**config.mk**
```make
export PLATFORM = asap7
export DESIGN_NAME = wishbone_ram_responder
export DESIGN_NICKNAME = d
export VERILOG_FILES = /design/src/rtl/wishbone_ram_responder.sv
export SDC_FILE = /design/constraint.sdc
export NUM_CORES = 1
export LEC_CHECK = 0
export BUFFER_PORTS_ARGS = -buffer_cell BUFx2_ASAP7_75t_R
export CORE_MARGIN = 0.75
export CORE_UTILIZATION = 45
export CORNER = TC
export CTS_BUF_LIST = BUFx4_ASAP7_75t_R BUFx8_ASAP7_75t_R
export CTS_CLUSTER_SIZE = 16
export DETAILED_ROUTE_END_ITERATION = 12
export PLACE_DENSITY = 0.75
export SLEW_MARGIN = 20
export SYNTH_ARGS = -nofsm -noshare
export SYNTH_HDL_FRONTEND = slang
export SYNTH_SLANG_ARGS = --single-unit
```
**constraint.sdc**
```tcl
# times in ps, capacitances in fF
create_clock -name clk_i -period 510 [get_ports clk_i]
set_clock_uncertainty 20 [all_clocks]
set_input_delay 25.5 -clock clk_i [delete_from_list [all_inputs] [get_ports clk_i]]
set_output_delay 25.5 -clock clk_i [all_outputs]
set_load 5 [all_outputs]
```
**src/rtl/wishbone_ram_responder.sv**
```systemverilog
// Wishbone classic single-access slave backed by a word-organised RAM.
// Each accepted request ends with a single registered ack (in range) or err (out of range).
module wishbone_ram_responder #(
    parameter int          DEPTH       = 32,
    parameter logic [31:0] BASE_ADDR   = 32'h0,
    parameter int          WAIT_STATES = 0
) (
    input  logic        clk_i,
    input  logic        rst_i,
    input  logic        wb_cyc_i,
    input  logic        wb_stb_i,
    input  logic        wb_we_i,
    input  logic [31:0] wb_adr_i,
    input  logic [3:0]  wb_sel_i,
    input  logic [31:0] wb_dat_i,
    output logic [31:0] wb_dat_o,
    output logic        wb_ack_o,
    output logic        wb_err_o
);

    localparam int          AW      = (DEPTH > 2) ? $clog2(DEPTH) : 1;
    localparam logic [32:0] LO_ADDR = {1'b0, BASE_ADDR};
    localparam logic [32:0] HI_ADDR = {1'b0, BASE_ADDR} + 33'(DEPTH * 4);
    localparam logic [3:0]  WS_LOAD = (WAIT_STATES > 0) ? 4'(WAIT_STATES - 1) : 4'd0;

    typedef enum logic [1:0] {
        S_IDLE = 2'd0,
        S_WAIT = 2'd1,
        S_RESP = 2'd2
    } state_t;

    // 33-bit compare so a window touching the top of the address map cannot wrap.
    function automatic logic addr_hit(input logic [31:0] adr);
        return ({1'b0, adr} >= LO_ADDR) && ({1'b0, adr} < HI_ADDR);
    endfunction

    state_t      state_q, state_d;
    logic [3:0]  cnt_q, cnt_d;
    logic        ack_q, ack_d;
    logic        err_q, err_d;
    logic [31:0] dat_q, dat_d;
    logic [31:0] adr_q, adr_d;
    logic [31:0] wdat_q, wdat_d;
    logic [3:0]  sel_q, sel_d;
    logic        we_q, we_d;

    logic [31:0] mem_q [DEPTH];

    logic [31:0] req_adr_s;
    logic [31:0] req_dat_s;
    logic [3:0]  req_sel_s;
    logic        req_we_s;
    logic [31:0] off_s;
    logic [AW-1:0] idx_s;
    logic        hit_s;
    logic        start_resp_s;
    logic        mem_we_s;
    logic        unused_s;

    // In IDLE the response (zero wait states) uses the live bus; afterwards the latched copy.
    assign req_adr_s = (state_q == S_IDLE) ? wb_adr_i : adr_q;
    assign req_dat_s = (state_q == S_IDLE) ? wb_dat_i : wdat_q;
    assign req_sel_s = (state_q == S_IDLE) ? wb_sel_i : sel_q;
    assign req_we_s  = (state_q == S_IDLE) ? wb_we_i  : we_q;

    assign off_s    = req_adr_s - BASE_ADDR;
    assign idx_s    = off_s[AW+1:2];
    assign hit_s    = addr_hit(req_adr_s);
    assign unused_s = ^{off_s[1:0], off_s[31:AW+2]};

    // Next-state, response and RAM write-enable logic.
    always_comb begin
        state_d      = state_q;
        cnt_d        = cnt_q;
        ack_d        = 1'b0;
        err_d        = 1'b0;
        dat_d        = 32'h0;
        adr_d        = adr_q;
        wdat_d       = wdat_q;
        sel_d        = sel_q;
        we_d         = we_q;
        start_resp_s = 1'b0;
        mem_we_s     = 1'b0;

        case (state_q)
            S_IDLE: begin
                if (wb_cyc_i && wb_stb_i && !ack_q && !err_q) begin
                    adr_d  = wb_adr_i;
                    wdat_d = wb_dat_i;
                    sel_d  = wb_sel_i;
                    we_d   = wb_we_i;
                    if (WAIT_STATES == 0) begin
                        start_resp_s = 1'b1;
                    end else begin
                        state_d = S_WAIT;
                        cnt_d   = WS_LOAD;
                    end
                end else begin
                    state_d = S_IDLE;
                end
            end
            S_WAIT: begin
                if (!(wb_cyc_i && wb_stb_i)) begin
                    state_d = S_IDLE;
                    cnt_d   = 4'd0;
                end else if (cnt_q == 4'd0) begin
                    start_resp_s = 1'b1;
                end else begin
                    cnt_d = cnt_q - 4'd1;
                end
            end
            S_RESP: begin
                state_d = S_IDLE;
            end
            default: begin
                state_d = S_IDLE;
            end
        endcase

        if (start_resp_s) begin
            state_d = S_RESP;
            if (hit_s) begin
                ack_d = 1'b1;
                if (req_we_s) begin
                    mem_we_s = !rst_i;
                end else begin
                    dat_d = mem_q[idx_s];
                end
            end else begin
                err_d = 1'b1;
            end
        end else begin
            mem_we_s = 1'b0;
        end
    end

    // Control and output registers; RAM is deliberately left out of reset.
    always_ff @(posedge clk_i) begin
        if (rst_i) begin
            state_q <= S_IDLE;
            cnt_q   <= 4'd0;
            ack_q   <= 1'b0;
            err_q   <= 1'b0;
            dat_q   <= 32'h0;
            adr_q   <= 32'h0;
            wdat_q  <= 32'h0;
            sel_q   <= 4'h0;
            we_q    <= 1'b0;
        end else begin
            state_q <= state_d;
            cnt_q   <= cnt_d;
            ack_q   <= ack_d;
            err_q   <= err_d;
            dat_q   <= dat_d;
            adr_q   <= adr_d;
            wdat_q  <= wdat_d;
            sel_q   <= sel_d;
            we_q    <= we_d;
        end
    end

    // Byte-lane RAM write, committed on the edge that raises ack.
    always_ff @(posedge clk_i) begin
        if (mem_we_s) begin
            for (int b = 0; b < 4; b++) begin
                if (req_sel_s[b]) begin
                    mem_q[idx_s][8*b +: 8] <= req_dat_s[8*b +: 8];
                end
            end
        end
    end

    assign wb_ack_o = ack_q;
    assign wb_err_o = err_q;
    assign wb_dat_o = dat_q;

endmodule

```
==> results of run 1 <==
[worst max-delay path by stage]
stage / slack (ps) / endpoint / startpoint
after floorplan: 138 / wb_dat_o[29] / state_q[1]
after global placement: 33 / mem_q[30][7] / state_q[1]
after detailed placement: 34 / wb_dat_o[14] / state_q[1]
after CTS: 17 / mem_q[22][16] / state_q[1]
after global routing: 0.2 / mem_q[23][10] / state_q[1]
final: -7 / mem_q[30][7] / state_q[1]
[power by group]
| part | internal [mW] | total (mW) | switching (mW) |
|---|---|---|---|
| logic | 0.210 | 0.612 | 0.402 |
| registers | 2.63 | 2.64 | 0.0124 |
| clock network | 1.32 | 2.34 | 1.02 |
| total | 4.16 | 5.59 | 1.43 |
[worst min-delay path: cells and delay by family]
family,cells,cell delay (ps)
buffers and inverters,3,57
AOI/OAI and AO/OA,2,53
and+or+nand+nor,1,19
[flip-flops by register name, indices dropped and copies added (netlist names), 4 cells and up]
name	count
wb_dat_o	32
wdat_q	32
mem_q	1024
sel_q	4
adr_q	30
[stage by stage]
stage | hold WS [ps] | cell area [µm²] | instances
2_1_floorplan | 20.9 | 828 | 6016
6_report | 9.00 | 885 | 6646
5_1_grt | 1.71 | 885 | 6646
3_3_place_gp | 30.1 | 817 | 6005
3_5_place_dp | 30.8 | 818 | 6007
4_1_cts | 0.134 | 884 | 6642
[cell type report]
cell class | instances | share of cell area [%]
Sequential cell | 1126 | 37.1
Clock buffer | 212 | 3.91
Inverter | 221 | 1.12
Tap cell | 396 | 1.30
Clock inverter | 31 | 0.372
Timing Repair Buffer | 753 | 7.50
Multi-Input combinational cell | 3907 | 48.7
[layer usage]
layer	up-vias	part of all wire (%)	GRT usage, %
M5	89	4.5	4.51
M4	914	19	7.73
M7	-	0.13	0.149
M6	10	0.37	0.217
M1	22606	-	-
M3	7046	47	29.7
M2	35948	29	33.1
[cells by family (layout without fill, tap and decap cells)]
kind of cell	after synthesis	after routing	synth area share [%]
buf+inv	983	1217	8.30
flops	1126	1126	39.6
simple gates	2033	2033	22.7
compound gates	1874	1874	29.3
[synth_stat cells, drive strengths merged]
cell type and instances:
DFFHQN 1126, AND3 953, AOI21 768, BUF 762, OAI21 468, OR4 440
OR3 264, INV 221, AOI211 214, AND4 148, NAND2 140, OA211 120
AO33 73, OA31 45, AO21 41, OA221 40, OA21 33, OR5 32
AND2 28, OAI22 22, NOR2 15, OA33 15, AO221 13, NAND3 8
AO32 7, AOI22 7, AO22 6, AND5 2, AO31 2, NOR3 2
OR2 1
[what timing repair did]
| item | in CTS | in global routing |
|---|---|---|
| hold buffers | 392 | 0 |
| hold endpoints to repair | 533 | 0 |
| resized for setup | 0 | 16 |
| endpoints found under the setup margin | 0 | 168 |
==> results.ini, run 1 <==
[worst_setup_path]
slowest_stage = AND2x2
critical_path_required_ps = 592
arrival_ps = 599
crit_cells = 8
rrSetupSlack_ps = -7
reg2reg_from = state_q[1]
worstPathBufferInverterCount = 3
crit_fanout = 32
rr_endpoint = mem_q[30][7]
cp_cell_sequence = INVx5 -> BUFx3 -> AND2x2 -> OA211x2 -> BUFx6f -> AND2x2 -> AND4x1 -> AOI21x1
critical_path_class = register to register
critPathTopFamily = simple AND/OR/NAND/NOR gates
cpMostUsedCell = AND2x2
rr_worst_depth = 8
end_kind = register
max_stage_delay_ps = 93
startpoint_type = register

[placed_design]
port_buffers = 104
gp_congestion = 0.646
place_worst_setup_slack_ps = 34.2
dp_hpwl_um = 16600

[logic_synthesis]
syn-cell-area_um2 = 828
synth_top_cell_by_area = DFFHQNx1
synth_area_per_cell_um2 = 0.138
synth.area.top_cells = DFFHQNx1 (40%), AOI21x1 (11%), AND3x1 (10%)
synthesis.nets = 6089
synth-seq-cells = 1126
yosysWarningCount = 1
synthCells = 6016
synth.top_cell.area_share_pct = 39.6
synth_cell_type_count = 39
ys_seq_area_share_pct = 39.6

[route]
initialDrtViolationCount = 1830
drc = 0
wl_m3_um = 12100
wl_um = 25900
firstDrtPassIters = 5
num_vias = 66613
vias_per_cell = 10.0
ant_nets = 0
route.m4.wl_um = 4940
m2Wirelength_um = 7630
routedWlPerCell_um = 3.90

[timing]
worst_pin_slew_ps = 249
min_period_ps = 517
final_hold_viol_count = 0
setup_tns_ps = -179
rsz0062_at_grt = false
slew_headroom_pct = 22.3
setup_slack_ps = -7.16
fmax_mhz = 1930
setup_viol_count_final = 53
maxSlewViolCount = 0
finalCritPeriodShare_pct = 101

[global_route]
grt_pass1_wl_um = 36700
grt_pass1_vias = 57352
grt_remaining_overflow = 0
grt_usage_pct = 15.3
grt_max_degree = 157

[power]
p_total_mw = 5.59
power_density_nw_per_um2 = 6310
p_leak_nw = 839
ir_worst_vdd_mv = 2.65

[layout]
nNetsFinal = 6219
drive_gt1_share_pct = 22.0
area_growth_pct = 6.91
fill_cells = 8182
ff_latch_area_um2 = 328
multi_input_area_um2 = 431
layout_common_cells = DFFHQNx1 (1,124), AND3x1 (953), AOI21x1 (768)
final_common_cell = DFFHQNx1
utilization_pct = 48.4
diodes = 0

[hold_path]
hold_start = wb_stb_i
hold_path_class = primary input to register
hold_depth = 6
min_to = adr_q[3]

[outcome]
status = finished, violations left
violations = negative setup slack

[floorplanning]
fp.dieH_um = 44.4
io_pins = 107
die_x_um = 44.4
row_count = 158
start_util_pct = 45.3
die-area_um2 = 1970
core_area_um2 = 1830

[clock_network]
cts_max_path_buffers = 3
cts_setup_buffers = 0
htree_levels = 4
clock_tree.root_cell = BUFx8
clock-sinks = 1126
clock_latency_ps = 116
cts_made_buffers = 137
cts_tree = built
clkTransAtPathRegs_ps = 17

[flow_run]
max_cap_viol_count = 0

No activity file was read; power rests on OpenSTA's default activity.
==> inputs of run 2 (changes only) <==
--- a/config.mk
+++ b/config.mk
@@ -13,6 +13,7 @@
 export CTS_CLUSTER_SIZE = 16
 export DETAILED_ROUTE_END_ITERATION = 12
 export PLACE_DENSITY = 0.75
+export RECOVER_POWER = 50
 export SLEW_MARGIN = 20
 export SYNTH_ARGS = -nofsm -noshare
 export SYNTH_HDL_FRONTEND = slang
==> run 2 against run 1 <==
Net effect: the run ends with max-capacitance violations, max-slew violations, negative setup slack unresolved; total power hardly changed; clock power hardly changed; critical path depth stayed put; worst hold slack worse by 0.28 ps; highest routed layer unchanged; register-to-register slack better by 4 ps; sequential cell count stayed put; utilization hardly changed; sequential power hardly changed.
==> results.ini, run 2 (synthesized netlist as in run 1, its figures left out) <==
[outcome]
status = finished, violations left
violations = max-capacitance violations, max-slew violations, negative setup slack

[global_route]
grt_usage_pct = 15.3  ; unchanged
grt_remaining_overflow = 0  ; unchanged
grt_pass1_vias = 57352  ; unchanged
grt_pass1_wl_um = 36700  ; unchanged
grt_max_degree = 157  ; unchanged

[layout]
area_growth_pct = 6.88  ; about the same
fill_cells = 8186  ; +0.049%
diodes = 0  ; unchanged
largest_reg_flops = 1024  ; unchanged
final_common_cell = DFFHQNx1
layout_common_cells = DFFHQNx1 (1,124), AND3x1 (953), AOI21x1 (768)
drive_gt1_share_pct = 22.0  ; about the same
top_register = mem_q
nNetsFinal = 6219  ; unchanged

[timing]
maxSlewViolCount = 130  ; +130
slew_headroom_pct = -29.6  ; -52 points
setup_slack_ps = -3.15  ; +4.00 ps
min_period_ps = 513  ; -4.00 ps
fmax_mhz = 1950  ; +0.78%
finalCritPeriodShare_pct = 101  ; -0.78 points
worst_pin_slew_ps = 415  ; +166 ps
rsz0062_at_grt = false
whs_ps = 8.72  ; -0.282 ps
final_hold_viol_count = 0  ; unchanged
setup_viol_count_final = 12  ; -77%

[worst_setup_path]
rr_worst_depth = 8  ; unchanged
cp_cell_sequence = INVx5 -> BUFx3 -> AND2x2 -> OA211x2 -> BUFx6f -> AND2x2 -> AND4x1 -> AOI21x1
reg2reg_from = state_q[1]
critical_path_class = register to register
critical_path_required_ps = 592  ; about the same
rrSetupSlack_ps = -3  ; +4 ps
end_kind = register
crit_fanout = 32  ; unchanged
startpoint_type = register
rr_endpoint = mem_q[30][7]
slowest_stage = AND2x2
max_stage_delay_ps = 90  ; -3 ps
cpMostUsedCell = AND2x2
arrival_ps = 595  ; -4 ps

[clock_network]
cts_tree = built
clkTransAtPathRegs_ps = 17  ; about the same
clock_latency_ps = 115  ; about the same
cts_setup_buffers = 0  ; unchanged
cts_made_buffers = 137  ; unchanged
clock-sinks = 1126  ; unchanged
clock_tree.root_cell = BUFx8
htree_levels = 4  ; unchanged
cts_max_path_buffers = 3  ; unchanged

[power]
power_density_nw_per_um2 = 6310  ; about the same
ir_worst_vdd_mv = 2.65  ; about the same
p_total_mw = 5.59  ; about the same
p_leak_nw = 838  ; about the same

[placed_design]
gp_congestion = 0.646  ; unchanged
dp_hpwl_um = 16600  ; unchanged
place_worst_setup_slack_ps = 34.2  ; unchanged
port_buffers = 104  ; unchanged

[route]
num_vias = 66417  ; -0.29%
routedWlPerCell_um = 3.90  ; about the same
firstDrtPassIters = 5  ; unchanged
drc = 0  ; unchanged
ant_nets = 0  ; unchanged
wl_um = 25900  ; about the same
initialDrtViolationCount = 1890  ; +3.3%
vias_per_cell = 9.99  ; -0.29%

[floorplanning]
core_area_um2 = 1830  ; unchanged
die_x_um = 44.4  ; unchanged
row_count = 158  ; unchanged
die-area_um2 = 1970  ; unchanged
start_util_pct = 45.3  ; unchanged
fp.dieH_um = 44.4  ; unchanged
io_pins = 107  ; unchanged

[hold_path]
hold_path_class = primary input to register
min_to = adr_q[3]
hold_depth = 6  ; unchanged
hold_start = wb_stb_i

[flow_run]
max_cap_viol_count = 1  ; +1

[run 2: critical path, delay by kind of cell (launching register included)]
kind                   cells  cell delay (ps)
buffers and inverters      3               98
and+or+nand+nor            3              200
DFF                        1               80
AOI/OAI and AO/OA          2               72
[run 2: final cells by class]
cell class / instances / area (µm²) / share of cell area, %
Clock buffer: 212 / 34.6 / 3.91
Sequential cell: 1126 / 328 / 37.1
Inverter: 221 / 9.93 / 1.12
Clock inverter: 31 / 3.30 / 0.372
Tap cell: 396 / 11.5 / 1.30
Timing Repair Buffer: 753 / 66.1 / 7.47
Multi-Input combinational cell: 3907 / 431 / 48.7
[run 2: repair_timing]
item,CTS,global route
hold buffers,392,0
gates resized for setup,0,16
hold endpoints to repair,533,0
setup endpoints to repair,0,168
[run 2: stage by stage]
| stage | area [µm²] | setup TNS [ps] | std cells | util, % |
|---|---|---|---|---|
| 2_1_floorplan | 828 | 0 | 6016 | - |
| 3_3_place_gp | 817 | 0 | 6005 | 44.7 |
| 3_5_place_dp | 818 | 0 | 6007 | 44.7 |
| 4_1_cts | 884 | 0 | 6642 | 48.3 |
| 5_1_grt | 885 | 0 | 6646 | 48.4 |
| 6_report | 885 | -9.17 | 6646 | 48.4 |
[run 2: worst max path at each step]
stage | startpoint | endpoint | slack, ps | cells past startpoint
3_3_place_gp | state_q[1] | mem_q[30][7] | 33 | 8
3_5_place_dp | state_q[1] | wb_dat_o[14] | 34 | 8
2_1_floorplan | state_q[1] | wb_dat_o[29] | 138 | 9
5_1_grt | state_q[1] | mem_q[14][23] | 0.3 | 9
4_1_cts | state_q[1] | mem_q[22][16] | 17 | 11
6_report | state_q[1] | mem_q[30][7] | -3 | 8
[run 2: metal layers]
metal	wire [µm]	vias up	share of wire [%]	GRT usage [%]
M2	7640	35846	29	33.1
M7	30	-	0.12	0.149
M6	76	8	0.29	0.217
M5	1140	64	4.4	4.51
M3	12100	7016	47	29.7
M4	4970	877	19	7.73
M1	-	22606	-	-
[run 2: where the power goes]
| part | internal [mW] | switching, mW |
|---|---|---|
| Clock | 1.32 | 1.02 |
| Sequential | 2.63 | 0.0123 |
| Combinational | 0.211 | 0.402 |
==> inputs of run 3 (changes only) <==
--- a/config.mk
+++ b/config.mk
@@ -9,7 +9,6 @@
 export CORE_MARGIN = 0.75
 export CORE_UTILIZATION = 45
 export CORNER = TC
-export CTS_BUF_LIST = BUFx4_ASAP7_75t_R BUFx8_ASAP7_75t_R
 export CTS_CLUSTER_SIZE = 16
 export DETAILED_ROUTE_END_ITERATION = 12
 export PLACE_DENSITY = 0.75
==> run 3 against run 2 <==
Net effect: the run ends with max-slew violations, negative setup slack unresolved; first-iteration DRC count grew 4.2%; largest power group unchanged; highest routed layer unchanged; critical path type unchanged; largest cell class unchanged; non-clock buffer count down 63; worst setup slack got worse by 6.4 ps; clock power is 12% higher; global-route usage shrank 0.24 points; count of clock-buffer cells in the layout down 108.
==> results.ini, run 3 (synthesized netlist as in run 1, its figures left out) <==
[floorplanning]
core_area_um2 = 1830  ; unchanged
row_count = 158  ; unchanged
io_pins = 107  ; unchanged
die-area_um2 = 1970  ; unchanged
start_util_pct = 45.3  ; unchanged
die_x_um = 44.4  ; unchanged
fp.dieH_um = 44.4  ; unchanged

[route]
initialDrtViolationCount = 1970  ; +4.2%
drc = 0  ; unchanged
routedWlPerCell_um = 3.98  ; +2.0%
vias_per_cell = 10.2  ; +1.9%
firstDrtPassIters = 6  ; +1
ant_nets = 0  ; unchanged
num_vias = 65671  ; -1.1%
wl_um = 25600  ; -1.1%

[worst_setup_path]
crit_fanout = 59  ; +84%
end_kind = register
cp_cell_sequence = INVx5 -> BUFx3 -> BUFx6f -> OR3x1 -> NAND2x1 -> BUFx10 -> AND3x1 -> AND3x1 -> AOI21x1
slowest_stage = DFFHQNx3
rr_endpoint = mem_q[26][31]
startpoint_type = register
rrSetupSlack_ps = -10  ; -6 ps
cpMostUsedCell = AND3x1
rr_worst_depth = 9  ; +1
critical_path_class = register to register
reg2reg_from = state_q[1]
max_stage_delay_ps = 74  ; -16 ps
critical_path_required_ps = 576  ; -16 ps
arrival_ps = 586  ; -9 ps

[clock_network]
clock_tree.root_cell = BUFx16f
htree_levels = 3  ; -1
cts_max_path_buffers = 3  ; unchanged
cts_made_buffers = 80  ; -42%
clock-sinks = 1126  ; unchanged
clkTransAtPathRegs_ps = 16  ; -2 ps
cts_setup_buffers = 0  ; unchanged
clock_latency_ps = 103  ; -12 ps
cts_tree = built

[global_route]
grt_max_degree = 157  ; unchanged
grt_usage_pct = 15.1  ; -0.24 points
grt_pass1_vias = 56257  ; -1.9%
grt_pass1_wl_um = 36200  ; -1.3%
grt_remaining_overflow = 0  ; unchanged

[hold_path]
hold_depth = 6  ; unchanged
hold_path_class = primary input to register
hold_start = wb_dat_i[28]
min_to = wdat_q[28]

[placed_design]
port_buffers = 104  ; unchanged
gp_congestion = 0.646  ; unchanged
dp.cells = 6007  ; unchanged
place_worst_setup_slack_ps = 34.2  ; unchanged
dp_hpwl_um = 16600  ; unchanged

[power]
ir_worst_vdd_mv = 3.92  ; +48%
power_density_nw_per_um2 = 6640  ; +5.1%
p_leak_nw = 846  ; +0.90%

[timing]
worst_pin_slew_ps = 337  ; -77.3 ps
rsz0062_at_grt = true
fmax_mhz = 1920  ; -1.2%
finalCritPeriodShare_pct = 102  ; +1.2 points
final_hold_viol_count = 0  ; unchanged
setup_slack_ps = -9.53  ; -6.37 ps
slew_headroom_pct = -5.45  ; +24 points
maxSlewViolCount = 73  ; -44%
whs_ps = 13.6  ; +4.88 ps
min_period_ps = 520  ; +6.37 ps
setup_viol_count_final = 45  ; +33

[outcome]
violations = max-slew violations, negative setup slack
status = finished, violations left

[layout]
diodes = 0  ; unchanged
fin_cells = 6447  ; -3.0%
drive_gt1_share_pct = 19.8  ; -2.3 points
layout_common_cells = DFFHQNx1 (1,124), AND3x1 (953), AOI21x1 (768)
top_register = mem_q
final_common_cell = DFFHQNx1
area_growth_pct = 6.35
largest_reg_flops = 1024  ; unchanged
nNetsFinal = 6099  ; -1.9%

[flow_run]
max_cap_viol_count = 0  ; -1

-- run 3: cell types whose count changed in the layout (fill, tap and decap cells not counted), sizes merged --
cell	change
CKINVDC	-2
BUF	-171
INV	-26
-- run 3: cell type report --
cell class                 instances  area (µm²)
multi-input combinational       3907         432
tap                              396        11.5
clock inverter                     3       0.671
inverter                         221        9.93
timing repair buffer             690        61.8
sequential                      1126         328
clock buffer                     104        36.8
fill                            8117         948
-- run 3: per-layer routing --
metal | wire [µm] | part of all wire (%) | GRT usage (%)
M2 | 7620 | 30 | 32.8
M3 | 12000 | 47 | 29.2
M4 | 4840 | 19 | 7.79
M5 | 1070 | 4.2 | 4.02
M6 | 91 | 0.35 | 0.185
M7 | 63 | 0.25 | 0.321
-- run 3: stage by stage --
| stage | power (mW) | TNS, ps | util [%] | area, µm² |
|---|---|---|---|---|
| final | 5.85 | -92.2 | 48.2 | 881 |
| after global routing | 5.91 | -48.2 | 48.2 | 881 |
| after CTS | 5.80 | 0 | 48.1 | 879 |
| after detailed placement | 3.25 | 0 | 44.7 | 818 |
| after global placement | 3.25 | 0 | 44.7 | 817 |
| after floorplan | 3.12 | 0 | - | 828 |
-- run 3: repair_timing --
| action | in CTS | in global routing |
|---|---|---|
| gates resized for setup | 0 | 36 |
| hold buffers | 328 | 0 |
| endpoints found under the setup margin | 0 | 332 |
| hold endpoints to repair | 234 | 0 |
-- run 3: worst max-delay path, delay by kind of cell (launching register included) --
family,cells,cell delay (ps)
flip-flops,1,74
buffers and inverters,4,125
AND/OR/NAND/NOR,4,199
AO/OA/AOI/OAI,1,12
-- run 3: worst max path at each step --
stage,start,slack (ps),endpoint,depth (start not counted)
floorplan,state_q[1],138,wb_dat_o[29],9
global placement,state_q[1],33,mem_q[30][7],8
detailed placement,state_q[1],34,wb_dat_o[14],8
CTS,state_q[1],21,mem_q[22][19],11
global route,state_q[1],-4,mem_q[30][10],12
finish,state_q[1],-10,mem_q[26][31],9
-- run 3: power breakdown --
| part | switching [mW] | internal, mW |
|---|---|---|
| clock | 0.981 | 1.62 |
| sequential | 0.0122 | 2.63 |
| combinational | 0.398 | 0.204 |
